`src/rtl/seq_shift_add_mult.sv`:
```
// Sequential shift-add multiplier feeding the product memory write port.
// One add/shift iteration per clock; product, tag and write-enable are registered.
module seq_shift_add_mult #(
    parameter int WIDTH = 4
) (
    input  logic                 clk,
    input  logic                 rst_n,
    input  logic                 start,
    input  logic [WIDTH-1:0]     op_m,
    input  logic [WIDTH-1:0]     op_q,
    input  logic [WIDTH-1:0]     addr_in,
    output logic                 busy,
    output logic                 done,
    output logic                 we,
    output logic [2*WIDTH-1:0]   product,
    output logic [WIDTH-1:0]     addr_out
);

    localparam int CW = $clog2(WIDTH + 1);

    typedef enum logic [1:0] {
        IDLE = 2'd0,
        RUN  = 2'd1,
        DONE = 2'd2
    } state_t;

    state_t            state;
    logic [WIDTH-1:0]  a;
    logic [WIDTH-1:0]  q;
    logic [WIDTH-1:0]  m;
    logic              c;
    logic [CW-1:0]     count;

    logic [WIDTH:0]    sum;
    logic [WIDTH-1:0]  a_next;
    logic [WIDTH-1:0]  q_next;

    // {C,A} = A + M when Q[0] is set, then {C,A,Q} shifts right with 0 into C
    always_comb begin
        sum = {c, a};
        if (q[0]) begin
            sum = {c, a} + {1'b0, m};
        end
        a_next = sum[WIDTH:1];
        q_next = {sum[0], q[WIDTH-1:1]};
    end

    always_ff @(posedge clk or negedge rst_n) begin
        if (!rst_n) begin
            state    <= IDLE;
            a        <= '0;
            q        <= '0;
            m        <= '0;
            c        <= 1'b0;
            count    <= '0;
            busy     <= 1'b0;
            done     <= 1'b0;
            we       <= 1'b0;
            product  <= '0;
            addr_out <= '0;
        end else begin
            done <= 1'b0;
            we   <= 1'b0;
            if (state == RUN) begin
                a     <= a_next;
                q     <= q_next;
                c     <= 1'b0;
                count <= count - CW'(1);
                if (count == CW'(1)) begin
                    product <= {a_next, q_next};
                    done    <= 1'b1;
                    we      <= 1'b1;
                    busy    <= 1'b0;
                    state   <= DONE;
                end
            end else begin
                // IDLE and DONE both accept a new operation
                if (start) begin
                    m        <= op_m;
                    q        <= op_q;
                    a        <= '0;
                    c        <= 1'b0;
                    count    <= CW'(WIDTH);
                    addr_out <= addr_in;
                    busy     <= 1'b1;
                    state    <= RUN;
                end else begin
                    state <= IDLE;
                end
            end
        end
    end

endmodule

```
`config.mk`:
```
export PLATFORM = ihp-sg13g2
export DESIGN_NAME = seq_shift_add_mult
export DESIGN_NICKNAME = d
export VERILOG_FILES = /design/src/rtl/seq_shift_add_mult.sv
export SDC_FILE = /design/constraint.sdc
export NUM_CORES = 1
export LEC_CHECK = 0
export ABC_AREA = 1
export BUFFER_PORTS_ARGS = -buffer_cell sg13g2_buf_1
export CAP_MARGIN = 20
export CORE_UTILIZATION = 58
export CTS_CLUSTER_DIAMETER = 80
export DETAILED_ROUTE_END_ITERATION = 6
export PLACE_DENSITY = 0.85
export SLEW_MARGIN = 30
export SYNTH_ARGS = -nofsm -noshare
export SYNTH_HDL_FRONTEND = slang
export SYNTH_SLANG_ARGS = --single-unit
```
`constraint.sdc`:
```
create_clock -name clk -period 1.6 [get_ports clk]
set_input_delay 0.4 -clock clk [delete_from_list [all_inputs] [get_ports clk]]
set_output_delay 0.4 -clock clk [all_outputs]
set_load 0.02 [all_outputs]
```
==> metrics.md, run 1 <==
| Metric | Value |
|---|---|
| Worst Setup Start Kind | flop |
| Clock Tree Buf Depth | 2 |
| Vias in the first global route | 1133 |
| Commonest non-fill, non-tap cell in the layout | buf_1 |
| Min Tclk post-route | 1.085 ns |
| Min-delay worst type | reg2reg |
| Root Buffer | buf_2 |
| Post-synth net total | 152 |
| Vias/cell | 5.811 |
| Fin Clk Skew | around 0.0077 ns |
| Die Ht | 101.7 um |
| Synthesized instance count | around 140 |
| Core Footprint | 4257 um2 |
| Hold Violations, Final | 0 |
| Sequential area share after synthesis | about three fifths |
| Arrival @ worst endpoint | between 1 and 1.5 ns |
| Yosys reg bits | 31 |
| CP max FO | 8 |
| Final setup viols | 0 |
| RSZ-0062 raised after global routing | no |
| Synth unique cells | 22 |
| Remaining Overflow, GRT | 0 |
| Leakage Power | between 100 and 150 nW |
| Mapped cell area | 2576 um2 |
| Initial Util | 60.53% |
| Rows | 17 |
| Final HPWL DP | 3.300 mm |
| Initial DRC Count | 69 |
| Worst vdd ir | 6.092 mV |
| Number of routed nets with antenna violations | 0 |
| Avg Inst Size Synth | between 15 and 20 um2 |
| Clock net sink count | 31 |
| Inst Count DP | 170 |
| Share of cells above drive strength 1 | 10.00% |
| First-pass detailed-route iteration total | 4 |
| Final Max Slew Viols | 0 |
| Finished Layout Cells | between 150 and 200 |
| GPL Wtd Cong | approximately 0.56 |
| Metal2 WL | 2.188 mm |
| Outcome | completed |
| Most frequent cells in the layout | buf_1, dfrbpq_1, nand2_1, inv_1, mux2_1 |
| Largest net degree at the start of global routing | 9 |
| Die W | about 100 um |
| Overall routing resource usage | 6.216% |
| I/O Buffers | 29 |
| IO Pins | 30 |
| Vias | 1046 |
| Pwr/cell area | 1009 nW/um2 |
| Max Cap Viol | 0 |
| Metal3 routed WL | 1.855 mm |
| Number of remaining DRC errors | 0 |
| Max-fanout violation count | 0 |
| Synth top area cells | dfrbpq_1, nand2_1, mux2_1 |
| First-pass GRT wire length | 6.948 mm |
| Antenna violations before repair | 0 |
| Synth top area share | 58.94% |
| Post-CTS Setup Bufs | 0 |
| Final WL | approximately 4.1 mm |
| Critical path endpoint category | flop |
| Post-CTS sizing | 0 |
| Post-synth top area cell | dfrbpq_1 |
| Nets | 196 |
| Die area | a little over 10000 um2 |
| Rel. slew slack | 91.22% |
| F_max | 0.9220 GHz |
| Clock slew seen by the registers of the worst setup and hold paths | about 0.050 ns |
| Worst R2R Path Depth | 5 |
| Reg-to-reg slack, setup | approximately 0.52 ns |
| CTS tree | done |
| Drt wl/cell | roughly 23 um |
| Final antenna diode count | 0 |
| Hold_buf cts | 0 |
| Crit Path Category | reg2reg |
| Setup_tns | 0 ns |
| CTS HTree Levels | 3 |
| Area Growth Syn to Fin | 10.49% |
| CTS Buf Count | 9 |
| Final worst path period share | around 68% |
| Worst-Margin Slew | 0.2201 ns |
| Clock Latency Late Sink | 0.23 ns |
| CP Data Required Time | ~1.7 ns |
| Worst hold stages | 2 |
| Yosys Warn Count | 1 |
| Tapcell Cnt | 0 |
| Uppermost layer routed | Metal4 |
| Metal4 routed WL | 101 um |
==> cell usage after synthesis, drive strengths merged <==
| cell | number |
|---|---|
| nand2 | 34 |
| dfrbpq | 31 |
| inv | 12 |
| mux2 | 12 |
| nand3 | 11 |
| nor2 | 9 |
| buf | 5 |
| o21ai | 5 |
| a21oi | 4 |
| nand2b | 4 |
| and2 | 2 |
| nor3 | 2 |
| xnor2 | 2 |
| xor2 | 2 |
| a22oi | 1 |
| nor2b | 1 |
==> critical path: stages, from the launching register on <==
cell and delay [ns]:
dfrbpq_1 0.20, inv_1 0.05, nor3_2 0.09, and2_1 0.21, buf_1 0.21, mux2_1 0.20
==> path summary, 6_finish.rpt <==
path / from / endpoint
max in group asynchronous: rst_n / m[1]
worst min register to register: product[7] / product[7]
worst max-delay path: count[0] / product[0]
worst min-delay path: product[7] / product[7]
worst max register to register: count[0] / product[0]
min in group asynchronous: rst_n / q[2]
==> metal layers <==
layer   global-route usage, %  vias to the layer above
Metal1                      -                      550
Metal3                  9.498                       23
Metal4                      0                        0
Metal5                      0                        -
Metal2                  16.30                      473
==> power by group <==
group,internal (mW),switching [mW]
combinational,0.378,0.518
clock,0.112,0.165
sequential,1.55,0.150
total,2.04,0.832
==> flip-flops by register name (all words and copies together) (netlist names) <==
signal    count
busy          1
a             4
we            1
q             4
product       8
m             4
addr_out      4
count         3
state         2
==> per-stage QoR <==
step / worst slack (ns) / utilization (%) / instance area [um2] / power (mW) / hold WS, ns
final: 0.5154 / 66.88 / 2847 / 2.873 / 0.2954
after detailed placement: 0.3537 / 64.83 / 2760 / 2.618 / 0.2835
after global placement: 0.4007 / 64.83 / 2760 / 2.554 / 0.2812
after CTS: 0.5238 / 66.88 / 2847 / 2.888 / 0.2972
after global routing: 0.4392 / 66.88 / 2847 / 3.052 / 0.3202
after floorplan: 0.6756 / - / 2576 / 2.409 / 0.2746
==> layout make-up <==
cell class                 instances  area (um2)
clock inverter                     1       5.443
inverter                          12       65.32
fill                             211        1410
sequential                        31        1519
timing repair buffer              38       275.8
clock buffer                       9       81.65
multi-input combinational         89       899.9
==> cell families after synthesis <==
group / count (synthesis) / share of synthesized area (%)
AND/OR/NAND/NOR: 63 / 20.42
XOR/XNOR: 4 / 2.254
flip-flops: 31 / 58.94
AO/OA/AOI/OAI: 10 / 3.801
buffers and inverters: 17 / 6.127
multiplexers: 12 / 8.451
No activity file was read; power rests on OpenSTA's default activity.
==> inputs of run 2 (changes only) <==
--- a/config.mk
+++ b/config.mk
@@ -8,10 +8,10 @@
 export ABC_AREA = 1
 export BUFFER_PORTS_ARGS = -buffer_cell sg13g2_buf_1
 export CAP_MARGIN = 20
-export CORE_UTILIZATION = 58
+export CORE_UTILIZATION = 54
 export CTS_CLUSTER_DIAMETER = 80
 export DETAILED_ROUTE_END_ITERATION = 6
-export PLACE_DENSITY = 0.85
+export PLACE_DENSITY = 0.8
 export SLEW_MARGIN = 30
 export SYNTH_ARGS = -nofsm -noshare
 export SYNTH_HDL_FRONTEND = slang
==> constraint.sdc (replaced) <==
create_clock -name clk -period 1 [get_ports clk]
set_input_delay 0.25 -clock clk [delete_from_list [all_inputs] [get_ports clk]]
set_output_delay 0.25 -clock clk [all_outputs]
set_load 0.02 [all_outputs]
==> run 2 against run 1 <==
Compared with the run above:
- die area rose by 4.8%
- setup slack got worse by 0.47 ns
- routed wire length rose by 2.6%
- final cell count rose by 3.9%
- combinational power rose by 70%
- first-iteration DRC count rose by 29%
- non-clock buffer count rose by 7
- critical path type unchanged
- critical endpoint is now product[2]
- largest cell class unchanged
- highest routed layer is now Metal5
==> metrics.md, run 2 (synthesis gave the netlist of run 1 again) <==
| Metric | Value |
|---|---|
| CTS tree | done |
| Final WL | 4.253 mm (+2.6%) |
| Worst Setup Start Kind | flop |
| GPL Wtd Cong | 0.5242 (-6.8%) |
| Commonest non-fill, non-tap cell in the layout | buf_1 |
| Max Cap Viol | 0 (unchanged) |
| Pwr/cell area | 1601 nW/um2 (+59%) |
| I/O Buffers | 29 (unchanged) |
| Initial DRC Count | 89 (+29%) |
| First-pass GRT wire length | 6.998 mm (+0.72%) |
| Worst-Margin Slew | 0.1876 ns (-0.03251 ns) |
| Largest register FFs | 8 (unchanged) |
| CP Cell Sequence | nor2b_2 -> and2_1 -> buf_1 -> mux2_1 |
| Clock Latency Late Sink | 0.24 ns (about the same) |
| Tapcell Cnt | 0 (unchanged) |
| Final Instance Area | 2927 um2 (+2.8%) |
| Largest net degree at the start of global routing | 9 (unchanged) |
| Hold Violations, Final | 0 (unchanged) |
| CP max stage cell | mux2_1 |
| F_max | 1.045 GHz (+13%) |
| Vias in the first global route | 1125 (-0.71%) |
| WP depth | 4 (-1) |
| Clock net sink count | 31 (unchanged) |
| Rel. slew slack | 92.52% (+1.3 points) |
| Hold_buf cts | 0 (unchanged) |
| Vias | 1059 (+1.2%) |
| RSZ-0062 raised after global routing | yes |
| First-pass detailed-route iteration total | 4 (unchanged) |
| Largest stage delay on the critical path | 0.19 ns (-0.02 ns) |
| Rows | 17 (unchanged) |
| Fin Clk Skew | 0.01066 ns (+0.002911 ns) |
| Final worst path period share | 95.72% (+28 points) |
| Min-delay worst type | in2reg |
| Setup_tns | 0 ns (unchanged) |
| Area Growth Syn to Fin | 13.59% |
| Core Footprint | 4411 um2 (+3.6%) |
| CTS HTree Levels | 3 (unchanged) |
| Final antenna diode count | 0 (unchanged) |
| Inst Count DP | 173 (+1.8%) |
| Number of routed nets with antenna violations | 0 (unchanged) |
| Outcome | completed |
| IO Pins | 30 (unchanged) |
| Number of remaining DRC errors | 0 (unchanged) |
| Clock slew seen by the registers of the worst setup and hold paths | 0.06 ns (about the same) |
| CP Data Required Time | 1.11 ns (-0.60 ns) |
| Finished Layout Cells | 187 (+3.9%) |
| Clock Tree Buf Depth | 2 (unchanged) |
| Most frequent cells in the layout | buf_1, nand2_1, dfrbpq_1, inv_1 |
| Biggest register | product |
| Final Max Slew Viols | 0 (unchanged) |
| Worst hold stages | 2 (unchanged) |
| Overall routing resource usage | 6.128% (-0.089 points) |
| Leakage Power | 108.4 nW (+6.1%) |
| Final HPWL DP | 3.335 mm (+1.0%) |
| Critical path endpoint category | flop |
| Min Tclk post-route | 0.9572 ns (-0.1274 ns) |
| Fill count | 223 (+5.7%) |
| Die Ht | 104.1 um (+2.4%) |
| CP delay by family, top | simple AND/OR/NAND/NOR gates |
| Remaining Overflow, GRT | 0 (unchanged) |
| Worst R2R Path Depth | 4 (-1) |
| Worst vdd ir | 16.29 mV (+170%) |
| Nets | 203 (+3.6%) |
| Die area | 10830 um2 (+4.8%) |
| CTS Buf Count | 9 (unchanged) |
| Drt wl/cell | 22.74 um (-1.2%) |
| CP max FO | 6 (-2) |
| Bufs and invs on worst path | 1 (-1) |
| Antenna violations before repair | 0 (unchanged) |
| Area post-placement | 2801 um2 (+1.5%) |
| Arrival @ worst endpoint | 1.07 ns (-0.13 ns) |
| Die W | 104.1 um (+2.4%) |
| Max-fanout violation count | 0 (unchanged) |
| Crit Path Category | reg2reg |
| Initial Util | 58.41% (-2.1 points) |
| Final setup viols | 0 (unchanged) |
| Vias/cell | 5.663 (-2.5%) |
| Root Buffer | buf_2 |
| Share of cells above drive strength 1 | 13.37% (+3.4 points) |
-- run 2: cell types whose count changed in the layout (fill, tap and decap cells not counted) --
cell | before | now
buf_1 | 38 | 41
buf_2 | 9 | 12
buf_8 | 0 | 1
dfrbpq_1 | 31 | 29
dfrbpq_2 | 0 | 2
nor2_1 | 7 | 6
nor2_2 | 2 | 3
-- run 2: area by class of cell --
class	count	area, um2	share of cell area (%)
Clock buffer	9	81.65	2.790
Clock inverter	1	5.443	0.1860
Inverter	12	65.32	2.232
Multi-Input combinational cell	89	903.6	30.87
Sequential cell	31	1522	52.01
Timing Repair Buffer	45	348.4	11.90
-- run 2: what timing repair did --
item,4_1_cts,5_1_grt
setup buffers,0,4
hold endpoints to repair,0,0
gates resized for setup,0,4
endpoints found under the setup margin,0,12
-- run 2: metrics by stage --
step	utilization (%)	hold WS [ns]	total power [mW]	setup slack [ns]
after floorplan	-	0.2746	3.855	0.1722
after global placement	63.51	0.2826	4.133	0.08444
after detailed placement	63.51	0.2843	4.223	0.04271
after CTS	65.49	0.1950	4.664	0.01160
after global routing	66.35	0.1682	4.983	-0.03980
final	66.35	0.1987	4.687	0.04278
-- run 2: final timing paths --
kind | from | endpoint | slack (ns)
setup / recovery | state[0] | product[2] | 0.04
hold / removal | addr_in[1] | addr_out[1] | 0.20
min in group asynchronous | rst_n | product[1] | 0.34
hold reg to reg | product[6] | product[6] | 0.30
setup reg to reg | state[0] | product[2] | 0.04
max in group asynchronous | rst_n | addr_out[3] | 0.46
-- run 2: power breakdown --
part           switching, mW  internal (mW)  total (mW)
Clock                  0.264          0.179       0.442
Sequential             0.235           2.49        2.72
Combinational          0.853          0.668        1.52
-- run 2: layer usage --
layer   wire (um)  global-route usage (%)  part of all wire (%)
Metal3       1806                   9.357                    42
Metal5         21                       0                  0.49
Metal2       2283                   16.01                    54
Metal4        142                       0                   3.3
